$ cat config.mk
export PLATFORM = asap7
export DESIGN_NAME = load_store_unit
export DESIGN_NICKNAME = d
export VERILOG_FILES = /design/src/rtl/load_store_unit.sv
export SDC_FILE = /design/constraint.sdc
export NUM_CORES = 1
export LEC_CHECK = 0
export BUFFER_PORTS_ARGS = -buffer_cell BUFx2_ASAP7_75t_R
export CAP_MARGIN = 20
export CORE_UTILIZATION = 55
export CORNER = WC
export CTS_CLUSTER_SIZE = 14
export DETAILED_ROUTE_END_ITERATION = 10
export GPL_ROUTABILITY_DRIVEN = 0
export PLACE_DENSITY_LB_ADDON = 0.12
export SYNTH_ARGS = -nofsm -noshare
export SYNTH_HDL_FRONTEND = slang
export SYNTH_SLANG_ARGS = --single-unit
$ cat constraint.sdc
# times in ps, capacitances in fF
create_clock -name clk -period 940 [get_ports clk]
set_input_delay 47 -clock clk [delete_from_list [all_inputs] [get_ports clk]]
set_output_delay 47 -clock clk [all_outputs]
set_load 0.5 [all_outputs]
$ cat src/rtl/load_store_unit.sv
// load_store_unit: single-outstanding RV32I load/store unit between the
// execute stage and a valid/ready memory port. Builds word-aligned requests
// with byte enables and lane-replicated store data, aligns and extends load
// data, and pulses done/wb_valid for one cycle when an op completes.
// Optional feature macro: LSU_MISALIGN_TRAP_EN. When defined, misaligned
// H/W accesses complete immediately with misalign=1 and never reach memory.
// XLEN is fixed at 32 by the RV32I lane arithmetic below.
module load_store_unit #(
    parameter int XLEN = 32
) (
    input  logic            clk,
    input  logic            rst_n,
    input  logic            req_valid,
    output logic            req_ready,
    input  logic            req_is_store,
    input  logic [2:0]      req_funct3,
    input  logic [XLEN-1:0] req_addr,
    input  logic [XLEN-1:0] req_wdata,
    input  logic [4:0]      req_rd,
    output logic            mem_valid,
    input  logic            mem_ready,
    output logic            mem_we,
    output logic [XLEN-1:0] mem_addr,
    output logic [3:0]      mem_be,
    output logic [XLEN-1:0] mem_wdata,
    input  logic            mem_rvalid,
    input  logic [XLEN-1:0] mem_rdata,
    output logic            done,
    output logic            wb_valid,
    output logic [4:0]      wb_rd,
    output logic [XLEN-1:0] wb_data,
    output logic            misalign
);

    typedef enum logic [1:0] {
        IDLE = 2'd0,
        REQ  = 2'd1,
        WAIT = 2'd2,
        RESP = 2'd3
    } state_t;

    state_t          state_q, state_d;
    logic            is_store_q, is_store_d;
    logic [2:0]      funct3_q, funct3_d;
    logic [1:0]      offs_q, offs_d;
    logic [4:0]      rd_q, rd_d;
    logic            mem_we_q, mem_we_d;
    logic [XLEN-1:0] mem_addr_q, mem_addr_d;
    logic [3:0]      mem_be_q, mem_be_d;
    logic [XLEN-1:0] mem_wdata_q, mem_wdata_d;
    logic [XLEN-1:0] wb_data_q, wb_data_d;
    logic [4:0]      wb_rd_q, wb_rd_d;
    logic            misalign_q, misalign_d;

    logic [3:0]      st_be;
    logic [XLEN-1:0] st_wdata;
    logic            trap;
    logic [7:0]      ld_byte;
    logic [15:0]     ld_half;
    logic [XLEN-1:0] ld_data;

    // Store lane decode from the incoming request; funct3[2] plays no part.
    always_comb begin
        st_be    = 4'b1111;
        st_wdata = req_wdata;
        case (req_funct3[1:0])
            2'b00: begin
                st_be    = 4'b0001 << req_addr[1:0];
                st_wdata = {4{req_wdata[7:0]}};
            end
            2'b01: begin
                st_be    = req_addr[1] ? 4'b1100 : 4'b0011;
                st_wdata = {2{req_wdata[15:0]}};
            end
            default: begin
                st_be    = 4'b1111;
                st_wdata = req_wdata;
            end
        endcase
    end

`ifdef LSU_MISALIGN_TRAP_EN
    // Misalignment check at accept: halfwords need addr[0]=0, words addr[1:0]=0.
    always_comb begin
        trap = 1'b0;
        case (req_funct3[1:0])
            2'b00:   trap = 1'b0;
            2'b01:   trap = req_addr[0];
            default: trap = |req_addr[1:0];
        endcase
    end
`else
    // Misaligned low bits are simply dropped; every access goes to memory.
    assign trap = 1'b0;
`endif

    // Load alignment and sign/zero extension of the returned word.
    always_comb begin
        ld_byte = mem_rdata[{offs_q, 3'b000} +: 8];
        ld_half = mem_rdata[{offs_q[1], 4'b0000} +: 16];
        case (funct3_q[1:0])
            2'b00:   ld_data = {{(XLEN-8){~funct3_q[2] & ld_byte[7]}}, ld_byte};
            2'b01:   ld_data = {{(XLEN-16){~funct3_q[2] & ld_half[15]}}, ld_half};
            default: ld_data = mem_rdata;
        endcase
    end

    // Next-state logic: accept, hold the request until mem_ready, wait for
    // read data on loads, then a single response cycle.
    always_comb begin
        state_d     = state_q;
        is_store_d  = is_store_q;
        funct3_d    = funct3_q;
        offs_d      = offs_q;
        rd_d        = rd_q;
        mem_we_d    = mem_we_q;
        mem_addr_d  = mem_addr_q;
        mem_be_d    = mem_be_q;
        mem_wdata_d = mem_wdata_q;
        wb_data_d   = wb_data_q;
        wb_rd_d     = wb_rd_q;
        misalign_d  = misalign_q;
        case (state_q)
            IDLE: begin
                if (req_valid) begin
                    is_store_d  = req_is_store;
                    funct3_d    = req_funct3;
                    offs_d      = req_addr[1:0];
                    rd_d        = req_rd;
                    mem_we_d    = req_is_store;
                    mem_addr_d  = {req_addr[XLEN-1:2], 2'b00};
                    mem_be_d    = req_is_store ? st_be : 4'b1111;
                    mem_wdata_d = req_is_store ? st_wdata : '0;
                    state_d     = trap ? RESP : REQ;
                end
            end
            REQ: begin
                if (mem_ready) begin
                    state_d = is_store_q ? RESP : WAIT;
                end
            end
            WAIT: begin
                if (mem_rvalid) begin
                    wb_data_d = ld_data;
                    state_d   = RESP;
                end
            end
            RESP: begin
                state_d = IDLE;
            end
            default: begin
                state_d = IDLE;
            end
        endcase
        // The visible completion fields only change on entry to RESP.
        if (state_d == RESP && state_q != RESP) begin
            wb_rd_d    = (state_q == IDLE) ? req_rd : rd_q;
            misalign_d = (state_q == IDLE) ? trap : 1'b0;
        end
    end

    // State and datapath registers; reset abandons any op in flight.
    always_ff @(posedge clk or negedge rst_n) begin
        if (!rst_n) begin
            state_q     <= IDLE;
            is_store_q  <= 1'b0;
            funct3_q    <= 3'b000;
            offs_q      <= 2'b00;
            rd_q        <= 5'd0;
            mem_we_q    <= 1'b0;
            mem_addr_q  <= '0;
            mem_be_q    <= 4'b0000;
            mem_wdata_q <= '0;
            wb_data_q   <= '0;
            wb_rd_q     <= 5'd0;
            misalign_q  <= 1'b0;
        end else begin
            state_q     <= state_d;
            is_store_q  <= is_store_d;
            funct3_q    <= funct3_d;
            offs_q      <= offs_d;
            rd_q        <= rd_d;
            mem_we_q    <= mem_we_d;
            mem_addr_q  <= mem_addr_d;
            mem_be_q    <= mem_be_d;
            mem_wdata_q <= mem_wdata_d;
            wb_data_q   <= wb_data_d;
            wb_rd_q     <= wb_rd_d;
            misalign_q  <= misalign_d;
        end
    end

    assign req_ready = (state_q == IDLE);
    assign mem_valid = (state_q == REQ);
    assign done      = (state_q == RESP);
    assign wb_valid  = (state_q == RESP) & ~is_store_q & (|rd_q) & ~misalign_q;
    assign mem_we    = mem_we_q;
    assign mem_addr  = mem_addr_q;
    assign mem_be    = mem_be_q;
    assign mem_wdata = mem_wdata_q;
    assign wb_rd     = wb_rd_q;
    assign wb_data   = wb_data_q;
    assign misalign  = misalign_q;

endmodule

# --- Yosys cells after proc, flatten, opt, wreduce, memory -nomap -nowiden ---
# Cells that the tools add are included.
word_totals:
  input_bits: 110
  mem_bits_ro: 0
  latch_bits: 0
  memories: 0
  mem_bits_rw: 0
  reg_bits: 116
op_classes:
  bitwise_logic: 6
  mul: 0
  n_addsub: 0
  n_div: 0
  n_reduce_logical: 7
  mux: 12
  shift: 3
  n_eq_ne: 7
  magnitude_cmp: 0
ops:
  columns: ["cell", "count"]
  rows:
  - ["$pmux W32 S2", 2]
  - ["$mux W32", 1]
  - ["$shiftx A32 B6 Y16", 1]
  - ["$shiftx A32 B6 Y8", 1]
  - ["$mux W4", 2]
  - ["$pmux W2 S4", 1]
  - ["$pmux W4 S2", 1]
  - ["$eq A2 B1 Y1 const B", 3]
  - ["$eq A2 B2 Y1 const B", 3]
  - ["$logic_not A2 Y1", 3]
  - ["$mux W2", 3]
  - ["$mux W5", 1]
  - ["$reduce_or A5 Y1", 1]
  - ["$and A1 B1 Y1", 4]
  - ["$reduce_and A2 Y1", 2]
  - ["$shl A1 B2 Y4 const A", 1]
  - ["$ne A2 B2 Y1 const B", 1]
  - ["$not A1 Y1", 2]
  - ["$logic_and A1 B1 Y1", 1]
  - ["$mux W1", 1]

# --- Depth between registers and ports, before layout ---
# Gate-level depths: netlist of run 1.
logic_depth:
  ltp_word: 5
  ltp_mapped: 6

# --- Worst setup path after synthesis of run 1 ---
# Ideal clock, no wire load.
synth_path:
  path_kind: "register -> register"
  start: "register offs_q[1]"
  end: "register wb_data_q[21] (netlist: wb_data[21])"
  t_arrival_ps: 338.4
  stages_incl_launch_ff: 7
  slack_ps: 566.7
  synth_period_minus_slack_ps: 373.3
  cell_sequence: "DFFASRHQNx1 INVx1 AO21x1 OA211x2 BUFx6f BUFx12f OA31x2"
synth_via:
  elab_chain_len: 3
  elab_cells_between_ends: 5
synth_rtl:
  columns: ["element", "line_no", "text"]
  rows:
  - ["start, declared", "45", "logic [1:0] offs_q, offs_d;"]
  - ["start signal, assigned", "181", "offs_q <= offs_d;"]
  - ["$shiftx A32 B6 Y16 or $shiftx A32 B6 Y8 (tied branches)", "100, 99", null]
  - ["$and A1 B1 Y1 (on tied branches)", "103, 102", null]
  - ["$pmux W32 S2 (*)", "101", "case (funct3_q[1:0])"]
  - ["end signal, assigned", "187", "wb_data_q <= wb_data_d;"]
  - ["end, declared", "51", "logic [XLEN-1:0] wb_data_q, wb_data_d;"]
# Mark *: on every way between the ends. The rest lies on a longest branch, timed or not.
# A chain may end at the register's enable or synchronous reset.

# --- Worst setup path after layout of run 1 ---
layout_path:
  start: "register state_q[0]"
  end: "register mem_addr_q[10] (netlist: mem_addr[10])"
layout_via:
  elab_chain_len: 2
layout_rtl:
  columns: ["element", "line_no", "text"]
  rows:
  - ["start, declared", "42", "state_t state_q, state_d;"]
  - ["start signal, assigned", "178", "state_q <= state_d;"]
  - ["$logic_not A2 Y1", "123", "case (state_q)"]
  - ["$reduce_and A2 Y1 (no source line)", null, null]
  - ["end signal, assigned", "184", "mem_addr_q <= mem_addr_d;"]
  - ["end, declared", "48", "logic [XLEN-1:0] mem_addr_q, mem_addr_d;"]
# Every way passes these cells.

==> out/results.ini, run 1 <==
[status]
violations=negative hold slack
outcome=complete, but fails checks

[setup_path]
cp-start-kind=register
cp-startpoint=state_q[0]
r2r.worst_path.cells=5
end_kind=register
rrSetupSlack_ps=337
critPathMaxStageDelay_ps=124
cp.required_ps=1030
crit_chain=NAND2x1, INVx2, NAND2x2, BUFx2, AO21x1
cp_max_fo=50
endpoint=mem_addr[10]
worstSetupPathType=register to register
critPathArrivalTime_ps=694
rr_endpoint=mem_addr[10]
crit_slowest_cell=DFFASRHQNx1
reg2reg_from=state_q[0]

[die]
initial_core_util=0.5619
rows=47
core-area_um2=163.8
die_w_um=14.94
ioPinCount=221
dieArea_um2=223.1
die_h_um=14.94

[place]
postPlaceCellArea_um2=112.6
place.port_buffers=217
place_inst=1047
hpwl_um=1551

[min_path]
min_path_type=input port to asynchronous set/reset pin

[finish]
final_util=0.7715
drive_above_1_share=0.4833
area_growth_pct=37.29
final_nets=1205
antennaDiodeCount=0
final_cells=1201
postLayoutCellArea_um2=126.4

[global_route]
grt_use_total=0.1224
grt_max_degree=70
overflow=0
first_global_vias=7216
grt_pass1_wl_um=3513

[clock_tree]
cts_setup_buffers=0
htree_levels=4
cts_buffer_depth=2
cts_sinks=116
postCtsHoldBufs=84
clockRootBuffer=BUFx4
cts_tree=done
clk_pin_slew_ps=22
clock_latency_ps=122
cts_buffers=17

[logic_synthesis]
synth_cells=658
netlist_area_um2=92.03
synth-main-ff-cell=DFFASRHQNx1
synth_area_per_cell_um2=0.1399
yosysSeqAreaShare=0.4778
synthDistinctLibCells=35
synth_seq_cells=116
synth-warning-count=1
async_flop_share=1.000

[timing]
finalSetupTns_ps=0
slew_headroom=0.1896
hold_viol_final=1
clock.fmax_ghz=1.658
worst_pin_slew_ps=259.3
maxSlewViolCount=0
period_share=0.6416
holdWs_ps=-2.810
skew_ps=6.932
min_period_ps=603.1
rsz0062_at_grt=no
finalSetupViolCount=0

[pwr]
ir_worst_vdd_mv=1.631
p_per_area_mw_per_mm2=5039
total_leakage_power_nw=1229

[detailed_routing]
routedWlPerCell_um=1.893
vias_per_cell=6.465
drc=0
m4WireLength_um=278
vias=7765
ant_nets=0
drt_wl_total_um=2273
wl_m2_um=749
m3WireLength_um=1134
firstDrtPassIters=4
drtIter0Drc=203

[run]
cap_violations=0

## worst min path at each step
stage          cells past startpoint  slack (ps)            end
6_report                           3          -3    wb_data[18]
5_1_grt                            4        -0.9   mem_wdata[8]
4_1_cts                            4         0.3  mem_wdata[10]
3_5_place_dp                       1          84    wb_data[14]
3_3_place_gp                       1          83     wb_data[8]
2_1_floorplan                      0          19    funct3_q[0]
## through the flow
step                power [W]  worst slack, ps
finish              0.0006367            336.9
floorplan           0.0004310            566.7
global placement    0.0005084            355.0
detailed placement  0.0005118            350.7
CTS                 0.0006347            347.3
global route        0.0006612            313.8
## synthesized netlist by cell type (13+ instances only)
cell type	instances	share of area
AND2x2	94	0.089
AND3x1	25	0.024
AO21x1	100	0.095
AO22x1	16	0.023
AOI21x1	13	0.016
BUFx2	36	0.029
DFFASRHQNx1	116	0.48
INVx1	115	0.055
NAND2x1	28	0.027
NOR2x1	13	0.012
OA211x2	13	0.016
OA31x2	16	0.038
## cells in the final DEF, fill, tap and decap left out, types with 7 or more instances in the layout
cell type    Yosys  layout
AO222x2          7       7
NOR2x1          13      13
OA211x2         13      13
OA31x2          16      16
NAND2x1         28      28
TIEHIx1          1     116
AO22x1          16      16
INVx1          115     115
AOI22x1          9       9
AND3x1          25      25
BUFx10           0      16
AO21x1         100     100
DFFASRHQNx1    116     116
BUFx2           36     340
AND2x2          94      94
AOI21x1         13      13
OAI21x1          7       7
OA22x2           8       8
OA21x2          10      10
## sequential cells by signal (all words and copies together) (netlist names)
register	cells
mem_addr	30
funct3_q	3
rd_q	5
mem_be	4
offs_q	2
state_q	2
wb_rd	5
wb_data	32
mem_we	1
mem_wdata	32
## report_power, final
part | internal (W) | leakage [nW] | switching [W] | total, W
registers | 0.000196 | 273 | 0.0000317 | 0.000228
clock network | 0.0000651 | 91.5 | 0.0000537 | 0.000119
logic | 0.000155 | 865 | 0.000134 | 0.000289
total | 0.000417 | 1230 | 0.000219 | 0.000637
## routing by layer
metal	vias up	share of wire	global-route usage
M1	2908	-	-
M2	4083	0.33	0.2615
M3	634	0.50	0.2429
M4	140	0.12	0.04879
M5	0	0.048	0.04931
M6	0	0	0
M7	-	0	0
## logic make-up (layout without fill, tap and decap cells)
family | count (synthesis) | count (layout) | synth area share
compound gates | 204 | 204 | 0.2582
simple gates | 174 | 174 | 0.1675
other cells | 2 | 119 | 0.0009506
buf+inv | 162 | 494 | 0.09553
flops | 116 | 116 | 0.4778
## area by class of cell
class                           count  area [um2]
Clock buffer                       17       3.368
Tie cell                          119       5.205
Fill cell                         817       37.43
Multi-Input combinational cell    378       39.18
Timing Repair Buffer              345       25.37
Clock inverter                     14       1.312
Sequential cell                   116       43.97
Inverter                          118       5.205
Tap cell                           94       2.741
## critical path, delay by kind of cell (launching register included)
family / cells / cell delay [ps]
buffers and inverters: 2 / 160
AOI/OAI and AO/OA: 1 / 51
and+or+nand+nor: 2 / 220
DFF: 1 / 124
Note: power is estimated with default switching activity, not from simulation.
==> run 2, diff against run 1 <==
--- a/config.mk
+++ b/config.mk
@@ -5,9 +5,10 @@
 export SDC_FILE = /design/constraint.sdc
 export NUM_CORES = 1
 export LEC_CHECK = 0
+export ABC_AREA = 1
 export BUFFER_PORTS_ARGS = -buffer_cell BUFx2_ASAP7_75t_R
 export CAP_MARGIN = 20
-export CORE_UTILIZATION = 55
+export CORE_UTILIZATION = 53
 export CORNER = WC
 export CTS_CLUSTER_SIZE = 14
 export DETAILED_ROUTE_END_ITERATION = 10
==> constraint.sdc (replaced) <==
# times in ps, capacitances in fF
create_clock -name clk -period 610 [get_ports clk]
set_input_delay 30.5 -clock clk [delete_from_list [all_inputs] [get_ports clk]]
set_output_delay 30.5 -clock clk [all_outputs]
set_load 0.5 [all_outputs]
==> run 2 against run 1 <==
Compared with the run above: the run now ends clean; via count rose by 7.8%; maximum frequency up 18%; sequential cell count is the same; global-route usage up 0.50 points; sequential power up 61%; first-iteration DRC count grew 32%; cell area is 9.7% higher; routed wire length increased by 8.2%; area after synthesis down 0.60%.
==> out/results.ini, run 2 <==
[die]
initial_core_util=0.5401  ; was 0.5619
ioPinCount=221  ; unchanged
core-area_um2=169.4  ; was 163.8 um2
rows=48  ; was 47
die_h_um=15.14  ; was 14.94 um
dieArea_um2=229.1  ; was 223.1 um2
die_w_um=15.14  ; was 14.94 um

[timing]
worst_pin_slew_ps=276.6  ; was 259.3 ps
clock.fmax_ghz=1.954  ; was 1.658 GHz
holdWs_ps=2.599  ; was -2.810 ps
rsz0062_at_grt=no  ; unchanged
period_share=0.8389  ; was 0.6416
min_period_ps=511.7  ; was 603.1 ps
skew_ps=7.854  ; was 6.932 ps
slew_headroom=0.1356  ; was 0.1896
hold_viol_final=0  ; was 1
finalSetupTns_ps=0  ; unchanged
maxSlewViolCount=0  ; unchanged
finalSetupViolCount=0  ; unchanged

[setup_path]
crit_chain=AND3x1, BUFx5, NOR2x1, AO21x1, BUFx2  ; was NAND2x1, INVx2, NAND2x2, BUFx2, AO21x1
critical-path-top-delay-family=buffers and inverters  ; was simple AND/OR/NAND/NOR gates
cp-start-kind=register  ; unchanged
crit_slowest_cell=BUFx5  ; was DFFASRHQNx1
critPathMaxStageDelay_ps=129  ; was 124 ps
critPathArrivalTime_ps=625  ; was 694 ps
cp_max_fo=72  ; was 50
worstSetupPathType=register to register  ; unchanged
cp.buffers_inverters=2  ; unchanged
cp.required_ps=723  ; was 1030 ps
end_kind=register  ; unchanged

[finish]
drive_above_1_share=0.4796  ; was 0.4833
area_growth_pct=51.55  ; was 37.29%
antennaDiodeCount=0  ; unchanged
fillCellCount=725  ; was 817
final_nets=1374  ; was 1,205
most-common-layout-cells=BUFx2, INVx1, DFFASRHQNx1, TIEHIx1, AO21x1  ; was BUFx2, DFFASRHQNx1, TIEHIx1, INVx1, AO21x1
layout_commonest_cell=BUFx2  ; unchanged
final_util=0.8185  ; was 0.7715

[logic_synthesis]
synthTopCellsByArea=DFFASRHQNx1, AO21x1, NOR2x1, INVx1, AOI21x1  ; was DFFASRHQNx1, AO21x1, AND2x2, INVx1, OA31x2
synth_area_per_cell_um2=0.1384  ; was 0.1399 um2
synth-warning-count=1  ; unchanged
synth-main-ff-cell=DFFASRHQNx1  ; unchanged
synthDistinctLibCells=29  ; was 35
yosysSeqAreaShare=0.4807  ; was 0.4778
synth_seq_cells=116  ; unchanged
netlist_top_cells_count=INVx1, DFFASRHQNx1, AO21x1  ; was DFFASRHQNx1, INVx1, AO21x1
synth.largest_area_cell=DFFASRHQNx1  ; unchanged
netlist_area_um2=91.48  ; was 92.03 um2
async_flop_share=1.000  ; unchanged
synth_cells=661  ; was 658
yosysMostFrequentCell=INVx1  ; was DFFASRHQNx1
synth_top_area_frac=0.4807  ; was 0.4778

[clock_tree]
postCtsHoldBufs=221  ; was 84
cts_setup_buffers=0  ; unchanged
clk_pin_slew_ps=23  ; was 22 ps
clock_latency_ps=122  ; about the same
cts_buffer_depth=2  ; unchanged
cts_tree=done  ; unchanged
cts_buffers=17  ; unchanged
cts_sinks=116  ; unchanged
htree_levels=4  ; unchanged
clockRootBuffer=BUFx4  ; unchanged

[place]
hpwl_um=1525  ; was 1551 um
place.port_buffers=217  ; unchanged

[detailed_routing]
wl_m2_um=804  ; was 749 um
vias=8372  ; was 7,765
topRoutingLayerUsed=M5  ; unchanged
m3WireLength_um=1217  ; was 1134 um
firstDrtPassIters=5  ; was 4
routedWlPerCell_um=1.793  ; was 1.893 um
vias_per_cell=6.102  ; was 6.465
drt_wl_total_um=2460  ; was 2273 um
drc=0  ; unchanged
drtIter0Drc=268  ; was 203
ant_nets=0  ; unchanged
m4WireLength_um=311  ; was 278 um

[run]
cap_violations=0  ; unchanged

[global_route]
grt_max_degree=73  ; was 70
grt_pass1_wl_um=3773  ; was 3513 um
first_global_vias=7877  ; was 7,216
grt_use_total=0.1274  ; was 0.1224
overflow=0  ; unchanged

[pwr]
ir_worst_vdd_mv=2.765  ; was 1.631 mV
p_per_area_mw_per_mm2=7905  ; was 5039 mW/mm2
total_leakage_power_nw=1378  ; was 1229 nW

[status]
outcome=complete, no violations  ; was complete, but fails checks

[min_path]
min_path_type=input port to asynchronous set/reset pin  ; unchanged

run 2: cell count changes after synthesis, sizes merged, moves of 16 or more:
cell / previous run / this run
AO21: 100 / 68
OA31: 16 / 0
AOI21: 13 / 47
AND2: 95 / 47
NOR2: 13 / 69
run 2: power by group:
part           switching, W  internal (W)
Clock             0.0000830      0.000110
Sequential        0.0000612      0.000306
Combinational      0.000257      0.000277
run 2: metrics by stage:
stage	instances	setup WS (ps)	area, um2	total power, W
2_1_floorplan	778	231.0	96.59	0.0006865
3_3_place_gp	1058	165.7	112.7	0.0008132
3_5_place_dp	1058	156.7	112.7	0.0008189
4_1_cts	1310	123.3	134.1	0.001080
5_1_grt	1372	89.78	138.6	0.001139
6_report	1372	98.27	138.6	0.001096
run 2: final timing paths:
check	slack [ps]	from	cells past startpoint	to
max in group asynchronous	523	rst_n	5	mem_wdata[6]
min in group clk	5	req_wdata[0]	5	mem_wdata[8]
worst min register to register	83	mem_wdata[14]	1	mem_wdata[14]
worst max register to register	98	state_q[0]	5	mem_addr[3]
worst min-delay path	3	rst_n	5	mem_addr[2]
worst max-delay path	98	state_q[0]	5	mem_addr[3]
run 2: final cells by class:
type	count	area, um2	area share
flip-flops and latches	116	43.97	0.3172
multi-input cells	371	38.17	0.2753
repair buffers	508	37.34	0.2694
inverters	131	5.978	0.04312
tie cells	119	5.205	0.03755
clock buffers	19	3.776	0.02724
well taps	96	2.799	0.02019
clock inverters	12	1.385	0.009992
run 2: worst min-delay path: cells and delay by family:
kind | cells | cell delay [ps]
buffers and inverters | 5 | 141
run 2: logic make-up (layout without fill, tap and decap cells):
kind of cell | after synthesis | count (layout) | share of synthesized area
simple gates | 173 | 173 | 0.1704
flops | 116 | 116 | 0.4807
compound gates | 198 | 198 | 0.2469
buf+inv | 172 | 670 | 0.1011
other cells | 2 | 119 | 0.0009563
run 2: routing by layer:
metal	vias up	global-route usage
M7	-	0
M6	0	0
M5	0	0.04436
M4	138	0.05232
M3	634	0.2530
M2	4408	0.2776
M1	3192	-
==> run 3, diff against run 2 <==
--- a/config.mk
+++ b/config.mk
@@ -5,10 +5,10 @@
 export SDC_FILE = /design/constraint.sdc
 export NUM_CORES = 1
 export LEC_CHECK = 0
-export ABC_AREA = 1
+export ABC_AREA = 0
 export BUFFER_PORTS_ARGS = -buffer_cell BUFx2_ASAP7_75t_R
 export CAP_MARGIN = 20
-export CORE_UTILIZATION = 53
+export CORE_UTILIZATION = 48
 export CORNER = WC
 export CTS_CLUSTER_SIZE = 14
 export DETAILED_ROUTE_END_ITERATION = 10
==> constraint.sdc (replaced) <==
# times in ps, capacitances in fF
create_clock -name clk -period 430 [get_ports clk]
set_input_delay 21.5 -clock clk [delete_from_list [all_inputs] [get_ports clk]]
set_output_delay 21.5 -clock clk [all_outputs]
set_load 0.5 [all_outputs]
==> run 3 against run 2 <==
Compared with the run above: sequential cell count did not move; critical endpoint is now mem_addr[2]; first-iteration DRC count decreased by 22%; sequential power is 34% higher; non-clock buffer count decreased by 65; via count fell by 1.9%; global-route usage is 1.1 points lower.
==> out/results.ini, run 3 (synthesized netlist as in run 1, its figures left out) <==
[status]
outcome=complete, no violations  ; unchanged

[detailed_routing]
wl_m2_um=801  ; was 804 um
routedWlPerCell_um=1.821  ; was 1.793 um
drt_wl_total_um=2376  ; was 2460 um
m3WireLength_um=1134  ; was 1217 um
m4WireLength_um=327  ; was 311 um
vias=8215  ; was 8,372
drc=0  ; unchanged
firstDrtPassIters=4  ; was 5
ant_nets=0  ; unchanged
vias_per_cell=6.295  ; was 6.102
drtIter0Drc=210  ; was 268

[clock_tree]
clockRootBuffer=BUFx4  ; unchanged
cts_buffer_depth=2  ; unchanged
clk_pin_slew_ps=23  ; about the same
cts_buffers=17  ; unchanged
cts_tree=done  ; unchanged
htree_levels=4  ; unchanged
cts_sinks=116  ; unchanged
clock_latency_ps=121  ; was 122 ps

[setup_path]
cp-start-kind=register  ; unchanged
crit_chain=AND3x1, BUFx6f, BUFx6f, OR2x2, OA21x2, BUFx2  ; was AND3x1, BUFx5, NOR2x1, AO21x1, BUFx2
cp.buffers_inverters=3  ; was 2
cp.required_ps=518  ; was 723 ps
critPathMaxStageDelay_ps=122  ; was 129 ps
critical-path-top-delay-family=flip-flops  ; was buffers and inverters
crit_top_cell=BUFx6f
critPathArrivalTime_ps=503  ; was 625 ps
worstSetupPathType=register to register  ; unchanged
cp_max_fo=29  ; was 72
end_kind=register  ; unchanged
crit_slowest_cell=DFFASRHQNx1  ; was BUFx5

[global_route]
overflow=0  ; unchanged
grt_use_total=0.1160  ; was 0.1274
grt_pass1_wl_um=3752  ; was 3773 um
first_global_vias=7811  ; was 7,877
grt_max_degree=65  ; was 73

[finish]
most-common-layout-cells=BUFx2, DFFASRHQNx1, TIEHIx1, INVx1, AO21x1  ; was BUFx2, INVx1, DFFASRHQNx1, TIEHIx1, AO21x1
final_util=0.7257  ; was 0.8185
final_nets=1303  ; was 1,374
final_cells=1305  ; was 1,372
fillCellCount=980  ; was 725
layout_commonest_cell=BUFx2  ; unchanged
drive_above_1_share=0.5253  ; was 0.4796
antennaDiodeCount=0  ; unchanged
area_growth_pct=46.59  ; was 51.55%

[timing]
slew_headroom=0.4066  ; was 0.1356
finalSetupViolCount=0  ; unchanged
rsz0062_at_grt=no  ; unchanged
hold_viol_final=0  ; unchanged
clock.fmax_ghz=2.407  ; was 1.954 GHz
finalSetupTns_ps=0  ; unchanged
min_period_ps=415.4  ; was 511.7 ps
worst_pin_slew_ps=189.9  ; was 276.6 ps
maxSlewViolCount=0  ; unchanged
skew_ps=6.934  ; was 7.854 ps
period_share=0.9661  ; was 0.8389

[die]
die_w_um=15.85  ; was 15.14 um
die_h_um=15.85  ; was 15.14 um
initial_core_util=0.4951  ; was 0.5401
dieArea_um2=251.1  ; was 229.1 um2
rows=50  ; was 48
core-area_um2=185.9  ; was 169.4 um2
ioPinCount=221  ; unchanged

[pwr]
ir_worst_vdd_mv=3.874  ; was 2.765 mV
total_leakage_power_nw=1375  ; was 1378 nW
p_per_area_mw_per_mm2=10810  ; was 7905 mW/mm2

[min_path]
min_path_type=input port to register  ; was input port to asynchronous set/reset pin

[place]
hpwl_um=1600  ; was 1525 um
place_inst=1067  ; was 1,058
place.port_buffers=217  ; unchanged

[run]
cap_violations=0  ; unchanged

[run 3: cell count changes in the layout (fill, tap and decap cells not counted), sizes merged, moves of 16 or more]
| cell | before | now |
|---|---|---|
| AND2 | 47 | 95 |
| AO21 | 68 | 100 |
| AOI21 | 47 | 13 |
| BUF | 527 | 469 |
| INV | 142 | 123 |
| NOR2 | 69 | 13 |
| OA31 | 0 | 16 |
[run 3: metrics by stage]
stage | total power [W] | instance area, um2 | worst slack [ps] | hold WS (ps)
finish | 0.001458 | 134.9 | 14.57 | 4.332
global route | 0.001518 | 134.9 | 2.538 | 0.07341
CTS | 0.001462 | 134.6 | 6.611 | 0.6903
detailed placement | 0.001133 | 114.3 | 24.09 | 58.38
global placement | 0.001128 | 114.3 | 30.54 | 58.02
floorplan | 0.0009412 | 97.15 | 56.70 | -6.748
[run 3: worst min-delay path, delay by kind of cell]
family	cells	cell delay, ps
buf+inv	2	51
compound gates	3	77
[run 3: final timing paths]
check | startpoint | slack, ps | endpoint | cells after the start
setup / recovery | state_q[0] | 15 | mem_addr[2] | 6
hold / removal | req_wdata[14] | 4 | mem_wdata[14] | 5
setup reg to reg | state_q[0] | 15 | mem_addr[2] | 6
hold reg to reg | wb_data[12] | 83 | wb_data[12] | 1
max in group asynchronous | rst_n | 350 | wb_data[4] | 5
min in group asynchronous | rst_n | 5 | mem_addr[27] | 5
[run 3: timing repair]
item                       4_1_cts  5_1_grt
hold buffers                   203        4
setup endpoints to repair        0        1
setup buffers                    0        0
hold endpoints to repair       179        4
[run 3: power breakdown]
group | leakage (nW) | internal, W | total (W) | switching, W
clock | 106 | 0.000187 | 0.000290 | 0.000103
sequential | 273 | 0.000430 | 0.000493 | 0.0000632
combinational | 995 | 0.000367 | 0.000675 | 0.000307
[run 3: metal layers]
metal / GRT usage / share of wire / vias to the layer above
M2: 0.2536 / 0.34 / 4294
M7: 0 / 0 / -
M1: - / - / 3104
M5: 0.03718 / 0.046 / 3
M6: 0 / 0.00042 / 0
M4: 0.04770 / 0.14 / 133
M3: 0.2317 / 0.48 / 681
[run 3: cell type report]
type | instances | area, um2 | area share
Tap cell | 100 | 2.916 | 0.02161
Clock buffer | 26 | 4.928 | 0.03653
Clock inverter | 5 | 0.4228 | 0.003134
Multi-Input combinational cell | 378 | 39.18 | 0.2904
Inverter | 118 | 5.205 | 0.03858
Sequential cell | 116 | 43.97 | 0.3259
Timing Repair Buffer | 443 | 33.08 | 0.2452
Tie cell | 119 | 5.205 | 0.03858
